===== src/rtl/if_stage.sv =====
// Instruction-fetch stage with IF/ID pipeline register.
// Owns the fetch PC, talks to a variable-latency instruction memory over req/ready,
// and squashes wrong-path fetches when decode resolves a taken branch or jump.
module if_stage #(
  parameter logic [31:0] RESET_PC  = 32'h0000_3000,
  parameter logic [31:0] NOP_INSTR = 32'h0000_0000
) (
  input  logic        clk,
  input  logic        rst,
  input  logic        stallD,
  input  logic        branchTakenD,
  input  logic [31:0] branchTargetD,
  input  logic        jumpD,
  input  logic [31:0] jumpTargetD,
  output logic        imem_req,
  output logic [31:0] imem_addr,
  input  logic        imem_ready,
  input  logic [31:0] imem_rdata,
  output logic [31:0] instrD,
  output logic [31:0] pcD,
  output logic        validD
);

  typedef enum logic [1:0] {StIdle, StFetch, StHold} state_e;

  state_e      r_state;
  logic [31:0] r_pc_f;
  logic [31:0] r_buf_instr;
  logic        r_pend;
  logic [31:0] r_pend_tgt;
  logic [31:0] r_instr_d;
  logic [31:0] r_pc_d;
  logic        r_valid_d;

  logic        w_redir;
  logic [31:0] w_tgt;
  logic [31:0] w_pc_inc;

  // Redirect only counts for a real, non-stalled instruction in decode; jump wins over branch.
  assign w_redir  = r_valid_d & ~stallD & (jumpD | branchTakenD);
  assign w_tgt    = (jumpD ? jumpTargetD : branchTargetD) & ~32'h0000_0003;
  assign w_pc_inc = r_pc_f + 32'd4;

  assign imem_req  = (r_state == StFetch);
  assign imem_addr = r_pc_f;
  assign instrD    = r_instr_d;
  assign pcD       = r_pc_d;
  assign validD    = r_valid_d;

  // Fetch FSM, fetch PC, redirect bookkeeping and IF/ID register.
  always_ff @(posedge clk) begin
    if (!rst) begin
      r_state   <= StIdle;
      r_pc_f    <= RESET_PC;
      r_pend    <= 1'b0;
      r_instr_d <= NOP_INSTR;
      r_pc_d    <= 32'h0000_0000;
      r_valid_d <= 1'b0;
    end else begin
      unique case (r_state)
        StIdle: begin
          r_state <= StFetch;
          if (!stallD) begin
            r_instr_d <= NOP_INSTR;
            r_valid_d <= 1'b0;
          end
        end
        StFetch: begin
          if (!imem_ready) begin
            // Remember the redirect; the in-flight request must still complete.
            if (w_redir) begin
              r_pend     <= 1'b1;
              r_pend_tgt <= w_tgt;
            end
            if (!stallD) begin
              r_instr_d <= NOP_INSTR;
              r_valid_d <= 1'b0;
            end
          end else if (r_pend || w_redir) begin
            // Returning word is wrong-path: drop it and restart at the target.
            r_pc_f <= w_redir ? w_tgt : r_pend_tgt;
            r_pend <= 1'b0;
            if (!stallD) begin
              r_instr_d <= NOP_INSTR;
              r_valid_d <= 1'b0;
            end
          end else if (!stallD) begin
            r_instr_d <= imem_rdata;
            r_pc_d    <= r_pc_f;
            r_valid_d <= 1'b1;
            r_pc_f    <= w_pc_inc;
          end else begin
            // Decode is stalled: park the word until IF/ID can accept it.
            r_buf_instr <= imem_rdata;
            r_state     <= StHold;
          end
        end
        StHold: begin
          if (!stallD) begin
            if (w_redir) begin
              r_pc_f    <= w_tgt;
              r_instr_d <= NOP_INSTR;
              r_valid_d <= 1'b0;
            end else begin
              r_instr_d <= r_buf_instr;
              r_pc_d    <= r_pc_f;
              r_valid_d <= 1'b1;
              r_pc_f    <= w_pc_inc;
            end
            r_state <= StFetch;
          end
        end
        default: r_state <= StIdle;
      endcase
    end
  end

endmodule


===== config.mk =====
export PLATFORM = asap7
export DESIGN_NAME = if_stage
export DESIGN_NICKNAME = d
export VERILOG_FILES = /design/src/rtl/if_stage.sv
export SDC_FILE = /design/constraint.sdc
export NUM_CORES = 1
export LEC_CHECK = 0
export BUFFER_PORTS_ARGS = -buffer_cell BUFx2_ASAP7_75t_R
export CORE_MARGIN = 1
export CORE_UTILIZATION = 35
export CORNER = BC
export CTS_BUF_LIST = BUFx16f_ASAP7_75t_R
export DETAILED_ROUTE_END_ITERATION = 12
export HOLD_SLACK_MARGIN = 15.0
export SETUP_SLACK_MARGIN = 5.0
export SLEW_MARGIN = 20
export SYNTH_ARGS = -nofsm -noshare
export SYNTH_HDL_FRONTEND = slang
export SYNTH_SLANG_ARGS = --single-unit
export TNS_END_PERCENT = 20

===== constraint.sdc =====
# times in ps, capacitances in fF
create_clock -name clk -period 610 [get_ports clk]
set_clock_uncertainty 5 [all_clocks]
set_input_delay 122 -clock clk [delete_from_list [all_inputs] [get_ports clk]]
set_output_delay 122 -clock clk [all_outputs]
set_load 2 [all_outputs]

Word-level counts from Yosys, hierarchy flattened:

Index checks and enable logic that the tools add are counted.

* multiplexer cells: 36
* bitwise gates (word level): 6
* reduce and logical (&&, ||, !) cells: 12
* equality and inequality tests: 11
* add/sub/neg operators: 1

Operators with widths (number)
* 32-bit two-way mux: 18
* 32-bit case mux with 2 select lines: 2
* 32-bit case mux with 3 select lines: 1
* 32-bit by 3-bit adder with 32-bit output (second input constant): 1
* 2-bit != test (second input constant): 5
* 1-bit two-way mux: 9
* 3-bit AND reduction: 3
* 2-bit two-way mux: 4
* 4-bit AND reduction: 2
* 2-bit case mux with 3 select lines: 1
* 6-bit AND reduction: 1
* 5-bit AND reduction: 1
* 2-bit by 1-bit != test with 1-bit output (second input constant): 2
* 4-bit by 3-bit != test with 1-bit output (second input constant): 1
* 2-bit nonzero test: 2
* 3-bit by 2-bit != test with 1-bit output (second input constant): 1
* 1-bit NOT: 3
* 1-bit case mux with 3 select lines: 1
* 3-bit nonzero test: 1
* 1-bit bitwise AND: 2
* 2-bit by 1-bit == test with 1-bit output (second input constant): 1
* 2-bit == test (second input constant): 1
* 2-bit logical NOT: 1
* 1-bit logical OR: 1
* 1-bit OR: 1

* register bits: 164
* word-level logic and storage cells: 74
* bits of input ports: 102

Depth between registers and ports, before layout:

Gate-level depths: netlist of run 1.

* depth after elaboration: 7
* gate-level depth with buffers: 8

Least setup slack after synthesis of run 1:

Ideal clock, no wire load.

* kind: input to register
* start: input stallD
* end: register r_pc_f[31], in the netlist imem_addr[31]
* path buffers: 3
* setup slack: 314.0 ps
* cell stages on the path: 8
* arrival time: 275.9 ps
* cell sequence: BUFx3 > AND2x2 > OR4x1 > BUFx3 > NAND2x2 > BUFx3 > OA21x2 > AO211x2

* longest elaborated chain between the ends: 7

RTL lines
* start, declared: RTL line 10 `input logic stallD,`
* 1-bit NOT: RTL line 40 `assign w_redir = r_valid_d & ~stallD & (jumpD | branchTakenD);`
* 1-bit bitwise AND (2 in series): RTL line 40
* 32-bit two-way mux or 1-bit logical OR (tied branches)
* 32-bit two-way mux: RTL line 79 `end else if (r_pend || w_redir) begin`
* 32-bit two-way mux: RTL line 69 `if (!imem_ready) begin`
* 32-bit case mux with 2 select lines: RTL line 60 `unique case (r_state)`
* end signal, assigned: RTL line 81 `r_pc_f <= w_redir ? w_tgt : r_pend_tgt;`
* end signal, assigned: RTL line 91 `r_pc_f <= w_pc_inc;`
* end signal, assigned: RTL line 101 `r_pc_f <= w_tgt;`
* end, declared: RTL line 27 `logic [31:0] r_pc_f;`

Parallel ways exist; a longest one is shown, timed or not. The select of a mux whose other input is x is not followed.
A chain may end at the register's enable or synchronous reset.

Worst setup path in the final report of run 1:

* start: input rst
* end: register r_pend_tgt[15]

* longest elaborated chain between the ends: 1

RTL lines
* start, declared: RTL line 9 `input logic rst,`
* 3-bit AND reduction (no source line)
* end signal, assigned: RTL line 73 `r_pend_tgt <= w_tgt;`
* end, declared: RTL line 30 `logic [31:0] r_pend_tgt;`

No other way between the ends.

==> key figures, run 1 <==
Status
  – Status: completed

Yosys
  – Most frequent cells after synthesis: 164 x DFFHQNx1, 117 x INVx1, 87 x AND2x2
  – Synth warn: 1
  – Post-synth top area cell: DFFHQNx1
  – Mapped Area: 121 um^2
  – Top post-synthesis cells by area: DFFHQNx1 40%, OA21x2 6.5%, AND2x2 6.3%
  – Synth Flop Type: DFFHQNx1
  – Syn Nets: 1040
  – Distinct cells, synth: 37
  – Post-Syn Instances: ~940
  – Post-synthesis sequential area ratio: 39.6%
  – Flops & latches, synth: 164
  – Area share of the largest cell type after synthesis: between 30% and 40%
  – FFs w/ async S/R, synth: 0%
  – Count leader, synth: DFFHQNx1
  – Avg Cell Area, Syn: between 0.1 and 0.15 um^2

GRT
  – Gr usage total: under 10%
  – First-pass GRT wire length: 4350 um
  – Vias in the first global route: around 8k
  – Remaining Overflow, GRT: 0
  – Largest net degree at the start of global routing: 65

STA
  – RSZ-0062 raised after global routing: no
  – Final Setup Violations: 0
  – Tmin final: 424 ps
  – FMAX: roughly 2.4 GHz
  – Post-route clock period utilization: 69.5%
  – Pins Over Slew Limit: 0
  – TNS Setup: 0 ps
  – Setup WS post-layout: 186 ps
  – Final hold vios: 0
  – Worst slew pin tran: around 240 ps
  – Rel. slew slack: around a quarter

Place
  – Port bufs: 195
  – Routability cong.: 0.563
  – Worst slack, placed: 145 ps
  – Placed insts: around 1.2k
  – DP HPWL: 2010 um
  – Area post-placement: between 100 and 150 um^2

Die
  – Core area: 340 um^2
  – Starting density of the core: 35.5%
  – Die height: 20.6 um
  – Placement row count: 68
  – Die ar.: 423 um^2
  – Io pins: 200
  – Die X-Extent: 20.6 um

Cells and area
  – Post-route design area: 141 um^2
  – Nets: 1184
  – Sequential Area: 47.8 um^2
  – Layout area overhead: 17.0%
  – FILL cells: 1777
  – Share of cells above drive strength 1: 43.5%
  – Final Non-Filler Cells: between 1k and 1.5k
  – Ant diodes: 0
  – Footprint of the multi-input gates: 62.2 um^2

Clock tree
  – Worst-Skew Late Latency: 52 ps
  – Root Driver: BUFx16f
  – Clock Pin Slew Worst Setup and Hold Paths: 11 ps
  – # hold bufs at CTS: 0
  – Post-CTS Setup Inserts: 0
  – Post-CTS Resized: 0
  – Max H-tree Level: 4
  – Sinks on Clock Net: 164
  – CTS tree: done
  – Total CTS buffers: 17
  – Max clock buf depth: 2

Pwr
  – Power Total: 1180 uW
  – Static Leak: 0.0901 uW
  – Peak supply drop: between 0.002 and 0.003 V
  – PwrDens: 8320 mW/mm^2

Detailed routing
  – Post-route ant nets: 0
  – DRC: 0
  – 1st-iter DRT viols: 153
  – Routed vias/inst: 7.21
  – WL/cell: 2.29 um
  – DRT Wirelength: 2810 um
  – M3 Wirelength: 1200 um
  – Via Count: 8870
  – M2 WL: 1240 um
  – Routed M4 length: 263 um
  – Drt first pass iters: 4

Run
  – # Max-Cap Violations: 0

Worst setup path
  – Data required, critical path: between 600 and 700 ps
  – Crit end category: flip-flop
  – Worst-path fanout max: 43
  – CP startpoint kind: input port
  – Kind of critical path: input port to flip-flop
  – Critical Path AT: 452 ps
  – Setup slack, reg-to-reg: 300 ps

Hold path
  – Hold Crit Class: flip-flop to flip-flop
-- report_power, final --
| part | internal [uW] | total, uW | switching (uW) |
|---|---|---|---|
| registers | 474 | 509 | 34.7 |
| clock network | 312 | 507 | 195 |
| logic | 84.9 | 160 | 74.7 |
-- metrics by stage --
stage	hold WS (ps)	util [%]
global route	31.1	41.6
CTS	30.3	41.6
floorplan	28.9	-
detailed placement	29.7	39.3
finish	30.2	41.6
global placement	29.8	39.3
-- sequential cells by signal, indices dropped and copies added, names as in the netlist --
signal	flops
r_buf_instr	32
instrD	32
imem_addr	32
r_pend	1
pcD	32
r_state	2
validD	1
r_pend_tgt	32
-- metal layers --
layer / track usage (%) / part of all wire [%]
M7: 0 / 0
M5: 2.52 / 3.7
M3: 13.8 / 43
M2: 20.1 / 44
M4: 2.83 / 9.3
M6: 0 / 0
-- layout make-up --
cell class	count	share of cell area [%]
multi-input combinational	583	44.0
tap	136	2.81
clock buffer	20	4.54
timing repair buffer	198	10.2
clock inverter	12	0.918
sequential	164	33.8
inverter	118	3.66
-- kinds of logic (layout without fill, tap and decap cells) --
| family | after synthesis | count (layout) | share of synthesized area, % |
|---|---|---|---|
| buffers and inverters | 191 | 348 | 9.08 |
| and+or+nand+nor | 253 | 253 | 19.1 |
| AOI/OAI and AO/OA | 329 | 329 | 32.1 |
| DFF | 164 | 164 | 39.6 |
| xor gates and xnor gates | 1 | 1 | 0.133 |
-- worst paths after layout --
| path | end | depth (start not counted) | from |
|---|---|---|---|
| min | r_pend_tgt[26]$_DFFE_PP_ | 1 | r_pend_tgt[26]$_DFFE_PP_ |
| max reg2reg | r_pend_tgt[15]$_DFFE_PP_ | 5 | validD$_SDFFE_PN0P_ |
| max | r_pend_tgt[15]$_DFFE_PP_ | 6 | rst |
| min reg2reg | r_pend_tgt[26]$_DFFE_PP_ | 1 | r_pend_tgt[26]$_DFFE_PP_ |
-- critical path, cell delays in order --
cell and delay, ps:
BUFx2 34, INVx1 75, OR4x1 55, NOR2x1 83, AND2x2 38, AOI21x1 9
-- layout by cell type (no fill, tap or decap), types with 3 or more instances in the layout --
| cell type | count |
|---|---|
| AO21x1 | 68 |
| DFFHQNx1 | 164 |
| OA221x2 | 3 |
| AO32x1 | 4 |
| OA211x2 | 55 |
| INVx5 | 5 |
| OA22x2 | 3 |
| AND3x1 | 4 |
| BUFx16f | 20 |
| BUFx2 | 195 |
| OA21x2 | 77 |
| AOI221x1 | 7 |
| OAI21x1 | 6 |
| NOR3x1 | 3 |
| BUFx3 | 3 |
| AO221x1 | 13 |
| AOI21x1 | 32 |
| OAI22x1 | 46 |
| AND2x2 | 87 |
| OR5x1 | 3 |
| AOI211x1 | 7 |
| OR4x1 | 19 |
| OR3x1 | 29 |
| INVx1 | 118 |
| NAND2x1 | 45 |
| INVx2 | 3 |
| NOR2x1 | 42 |
| OR2x2 | 12 |
| AOI22x1 | 3 |
No activity file was read; power rests on OpenSTA's default activity.
==> run 2: changes to the inputs <==
==> constraint.sdc (replaced) <==
# times in ps, capacitances in fF
create_clock -name clk -period 440 [get_ports clk]
set_clock_uncertainty 5 [all_clocks]
set_input_delay 88 -clock clk [delete_from_list [all_inputs] [get_ports clk]]
set_output_delay 88 -clock clk [all_outputs]
set_load 2 [all_outputs]
==> run 2 against run 1 <==
First-iteration DRC count stayed put. Combinational power is 37% higher. Clock power is 39% higher. Largest power group unchanged. Sequential share of layout area is 0.073 points lower. Clock-buffer cell count is 1 higher. Via count is 0.29% lower. Largest cell class unchanged.
==> key figures, run 2 (same netlist as run 1, synthesis figures left out) <==
Clock tree
  – Max clock buf depth: 2
  – CTS tree: done
  – # hold bufs at CTS: 0
  – Sinks on Clock Net: between 150 and 200
  – Post-CTS Setup Inserts: 0
  – Worst-Skew Late Latency: 50 ps
  – Total CTS buffers: 17
  – Max H-tree Level: 4
  – Clock Pin Slew Worst Setup and Hold Paths: 10 ps
  – Root Driver: BUFx16f
  – Post-CTS Resized: 0

Pwr
  – Static Leak: between 0.09 and 0.1 uW
  – Sw frac: 25.2%
  – Power Total: ~1600 uW
  – Clk pwr share: 43.2%
  – Peak supply drop: about 0.0054 V
  – Internal power: 1220 uW
  – Sw Pwr: 410 uW
  – PwrDens: 11500 mW/mm^2
  – Comb pwr share: roughly 13%
  – Reg power frac: a little over two fifths

GRT
  – Largest net degree at the start of global routing: 96
  – First-pass GRT wire length: 4330 um
  – Remaining Overflow, GRT: 0
  – Gr usage total: between 7 and 8%
  – Vias in the first global route: slightly above 8k

Worst setup path
  – Reg2reg start: r_state[0]$_SDFFE_PN0P_
  – Crit end category: flip-flop
  – Data required, critical path: roughly 470 ps
  – Worst-path fanout max: 37
  – Critical Path Start: jumpD
  – CP startpoint kind: input port
  – Kind of critical path: input port to flip-flop
  – Critical Path AT: 342 ps

Detailed routing
  – Post-route ant nets: 0
  – WL/cell: approximately 2.3 um
  – Via Count: between 8k and 9k
  – M3 Wirelength: about 1200 um
  – DRC: 0
  – 1st-iter DRT viols: roughly 150
  – DRT Wirelength: about 2800 um
  – Drt first pass iters: 4
  – M2 WL: roughly 1300 um
  – Routed vias/inst: 7.17
  – Routed M4 length: 228 um

Place
  – DP HPWL: 2000 um
  – Routability cong.: 0.559
  – Placed insts: 1203
  – Port bufs: between 150 and 200

Die
  – Io pins: 200
  – Starting density of the core: 35.5%
  – Die ar.: 423 um^2
  – Core area: 340 um^2
  – Die X-Extent: approximately 20 um
  – Die height: 20.6 um
  – Placement row count: 68

Cells and area
  – Final Non-Filler Cells: about 1.2k
  – Share of cells above drive strength 1: between 40% and 50%
  – Most common cell after layout, fill and taps aside: BUFx2
  – Ant diodes: 0
  – Commonest non-fill, non-tap cells in the layout: 195 x BUFx2, 164 x DFFHQNx1, 119 x INVx1
  – Layout area overhead: 17.3%
  – Nets: 1188
  – FILL cells: 1693

STA
  – Rel. slew slack: 42.2%
  – Final Setup Violations: 0
  – Post-route clock period utilization: 69.8%
  – Worst slew pin tran: 185 ps
  – Tmin final: between 300 and 400 ps
  – Final hold vios: 0
  – FMAX: 3.26 GHz
  – Pins Over Slew Limit: 0
  – TNS Setup: 0 ps
  – RSZ-0062 raised after global routing: no

Hold path
  – Min-Delay Startpoint: r_pend_tgt[26]$_DFFE_PP_
  – Hold Crit Class: flip-flop to flip-flop

Status
  – Status: completed

Run
  – # Max-Cap Violations: 0
run 2: changes by cell type in the layout (fill, tap and decap cells not counted), sizes merged:
cell | previous run | this run
CKINVDC | 1 | 0
BUF | 218 | 223
INV | 129 | 128
run 2: metrics by stage:
step | cell area (um^2) | utilization (%) | hold WS [ps] | setup WS [ps]
2_1_floorplan | 121 | - | 28.9 | 178
6_report | 142 | 41.7 | 30.3 | 133
4_1_cts | 142 | 41.7 | 30.3 | 138
3_3_place_gp | 134 | 39.4 | 29.7 | 89.2
5_1_grt | 142 | 41.7 | 31.6 | 128
3_5_place_dp | 134 | 39.4 | 29.9 | 88.4
run 2: path summary, 6_finish.rpt:
kind	slack [ps]	end	cells after the start
max	133	imem_addr[8]$_SDFFE_PN0P_	6
min	30	r_pend_tgt[26]$_DFFE_PP_	1
max reg2reg	162	imem_addr[22]$_SDFFE_PN0P_	5
min reg2reg	30	r_pend_tgt[26]$_DFFE_PP_	1
run 2: cell type report:
| cell class | instances | area, um^2 | area share, % |
|---|---|---|---|
| Clock buffer | 21 | 6.74 | 4.76 |
| Clock inverter | 10 | 0.758 | 0.535 |
| Inverter | 118 | 5.18 | 3.65 |
| Multi-Input combinational cell | 583 | 62.2 | 43.9 |
| Sequential cell | 164 | 47.8 | 33.8 |
| Tap cell | 136 | 3.97 | 2.80 |
| Timing Repair Buffer | 202 | 15.0 | 10.6 |
run 2: routing by layer:
| layer | vias up | share of wire, % | global-route usage, % |
|---|---|---|---|
| M4 | 107 | 8.2 | 2.48 |
| M6 | 0 | 0 | 0 |
| M1 | 3531 | - | - |
| M5 | 0 | 3.7 | 2.63 |
| M3 | 494 | 43 | 13.9 |
| M7 | - | 0 | 0 |
| M2 | 4712 | 45 | 20.2 |
run 2: power by group through the flow:
stage / clock network, uW / logic [uW] / registers (uW)
2_1_floorplan: 0 / 174 / 718
3_3_place_gp: 0 / 218 / 722
3_5_place_dp: 0 / 220 / 722
4_1_cts: 710 / 221 / 707
5_1_grt: 728 / 231 / 709
6_report: 704 / 219 / 706
run 2: critical path, stage by stage:
cell,delay [ps]
BUFx2,37
OR2x2,39
NAND2x2,45
AO22x1,59
OA211x2,43
OA21x2,17
==> run 3: changes to the inputs <==
==> constraint.sdc (replaced) <==
# times in ps, capacitances in fF
create_clock -name clk -period 310 [get_ports clk]
set_clock_uncertainty 5 [all_clocks]
set_input_delay 62 -clock clk [delete_from_list [all_inputs] [get_ports clk]]
set_output_delay 62 -clock clk [all_outputs]
set_load 2 [all_outputs]
==> run 3 against run 2 <==
Combinational power increased by 45%. Die area unchanged. Register-to-register slack got worse by 110 ps. Sequential power increased by 42%.
==> key figures, run 3 (same netlist as run 1, synthesis figures left out) <==
Cells and area
  – Layout area overhead: 18.8%
  – Share of cells above drive strength 1: 44.7%
  – Commonest non-fill, non-tap cells in the layout: 195 x BUFx2, 164 x DFFHQNx1, 118 x INVx1
  – Final Non-Filler Cells: 1256
  – Post-route design area: 143 um^2
  – Ant diodes: 0
  – Nets: 1209
  – Most common cell after layout, fill and taps aside: BUFx2

Clock tree
  – Post-CTS Resized: 0
  – # hold bufs at CTS: 0
  – Sinks on Clock Net: 164
  – Post-CTS Setup Inserts: 0
  – Max H-tree Level: 4
  – CTS tree: done
  – Total CTS buffers: 17
  – Worst-Skew Late Latency: 50 ps
  – Clock Pin Slew Worst Setup and Hold Paths: 13 ps
  – Root Driver: BUFx16f
  – Max clock buf depth: 2

Die
  – Placement row count: 68
  – Die ar.: 423 um^2
  – Starting density of the core: 35.5%
  – Die height: 20.6 um
  – Die X-Extent: between 20 and 25 um
  – Io pins: 200
  – Core area: 340 um^2

Run
  – # Max-Cap Violations: 0

Worst setup path
  – CP Capture Point: imem_addr[8]$_SDFFE_PN0P_
  – R2R Path End: imem_addr[8]$_SDFFE_PN0P_
  – Slowest stage delay, CP: 53 ps
  – Reg2reg start: r_state[1]$_SDFFE_PN0P_
  – Slowest cell on the critical path: DFFHQNx1
  – Worst-path cell chain: INVx2 -> OR4x1 -> BUFx3 -> AO22x1 -> OA211x2 -> OA21x2
  – Critical Path Start: r_state[1]$_SDFFE_PN0P_
  – Critical path depth: 6
  – CP startpoint kind: flip-flop
  – Kind of critical path: flip-flop to flip-flop
  – CP Buf/Inv Count: 2
  – Setup slack, reg-to-reg: just over 50 ps
  – R2R cell count: 6
  – CP top delay family: compound AO/OA/AOI/OAI gates
  – Critical Path AT: around 300 ps
  – Crit end category: flip-flop
  – Worst-path fanout max: 10
  – Data required, critical path: 346 ps

Pwr
  – PwrDens: 15700 mW/mm^2
  – Clk pwr share: 41.6%
  – Reg power frac: roughly 44%
  – Internal power: 1660 uW
  – Peak supply drop: just under 0.006 V
  – Sw frac: 26.5%
  – Comb pwr share: 14.0%
  – Power Total: 2260 uW
  – Static Leak: 0.0936 uW
  – Sw Pwr: 599 uW

Detailed routing
  – WL/cell: 2.25 um
  – DRT Wirelength: 2820 um
  – 1st-iter DRT viols: 156
  – Via Count: 9035
  – Post-route ant nets: 0
  – Drt first pass iters: 4
  – DRC: 0
  – Routed vias/inst: ~7.2

GRT
  – Gr usage total: 8.02%
  – Largest net degree at the start of global routing: 95
  – Vias in the first global route: slightly above 8k
  – Remaining Overflow, GRT: 0
  – First-pass GRT wire length: 4380 um

Place
  – Area post-placement: between 100 and 150 um^2
  – Placed insts: about 1.2k
  – Routability cong.: 0.559
  – DP HPWL: approximately 2100 um
  – Port bufs: slightly below 200

Status
  – Status: completed

STA
  – Post-route clock period utilization: 83.8%
  – RSZ-0062 raised after global routing: no
  – FMAX: 3.85 GHz
  – Pins Over Slew Limit: 0
  – Final hold vios: 0
  – Tmin final: 260 ps
  – Worst slew pin tran: 119 ps
  – Final Setup Violations: 0
  – TNS Setup: 0 ps
  – Rel. slew slack: 62.8%

Hold path
  – Hold Crit Class: input port to flip-flop
  – Worst Hold Path Cells: 2
run 3: changes by cell type in the layout (fill, tap and decap cells not counted), sizes merged:
cell  previous run  this run
BUF            223       241
INV            128       132
run 3: worst min path at each step:
stage | start | endpoint
global placement | r_pend_tgt[26]$_DFFE_PP_ | r_pend_tgt[26]$_DFFE_PP_
CTS | imem_rdata[2] | r_buf_instr[2]$_DFFE_PP_
global route | imem_rdata[2] | r_buf_instr[2]$_DFFE_PP_
detailed placement | r_pend_tgt[26]$_DFFE_PP_ | r_pend_tgt[26]$_DFFE_PP_
floorplan | r_pend_tgt[26]$_DFFE_PP_ | r_pend_tgt[26]$_DFFE_PP_
finish | imem_rdata[23] | r_buf_instr[23]$_DFFE_PP_
run 3: metal layers:
layer / global-route usage, % / up-vias / routed length, um
M7: 0 / - / 0
M6: 0 / 0 / 0
M5: 2.68 / 0 / 118
M4: 2.54 / 115 / 243
M3: 14.0 / 513 / 1190
M2: 20.3 / 4833 / 1270
M1: - / 3574 / -
run 3: area by class of cell:
cell class / count / area, um^2
fill: 1714 / 197
sequential: 164 / 47.8
inverter: 118 / 5.18
clock inverter: 14 / 1.25
timing repair buffer: 223 / 17.3
clock buffer: 18 / 5.77
tap: 136 / 3.97
multi-input combinational: 583 / 62.2
run 3: power groups by stage:
stage / clock network [uW] / registers (uW) / logic, uW
5_1_grt: 976 / 1010 / 335
2_1_floorplan: 0 / 1020 / 247
4_1_cts: 952 / 1000 / 319
6_report: 940 / 1000 / 317
3_3_place_gp: 0 / 1020 / 316
3_5_place_dp: 0 / 1030 / 318
run 3: worst reg2reg max path: cells and delay by family (launching register included):
kind	cells	stage delay [ps]
simple gates	1	41
compound gates	3	106
buf+inv	2	47
flops	1	53
run 3: per-stage QoR:
| step | util, % | setup slack, ps | hold slack [ps] |
|---|---|---|---|
| after floorplan | - | 74.0 | 28.9 |
| after global placement | 40.1 | 29.1 | 29.7 |
| after detailed placement | 40.1 | 28.7 | 29.7 |
| after CTS | 42.2 | 52.0 | 19.4 |
| after global routing | 42.2 | 48.9 | 22.0 |
| final | 42.2 | 50.3 | 22.6 |
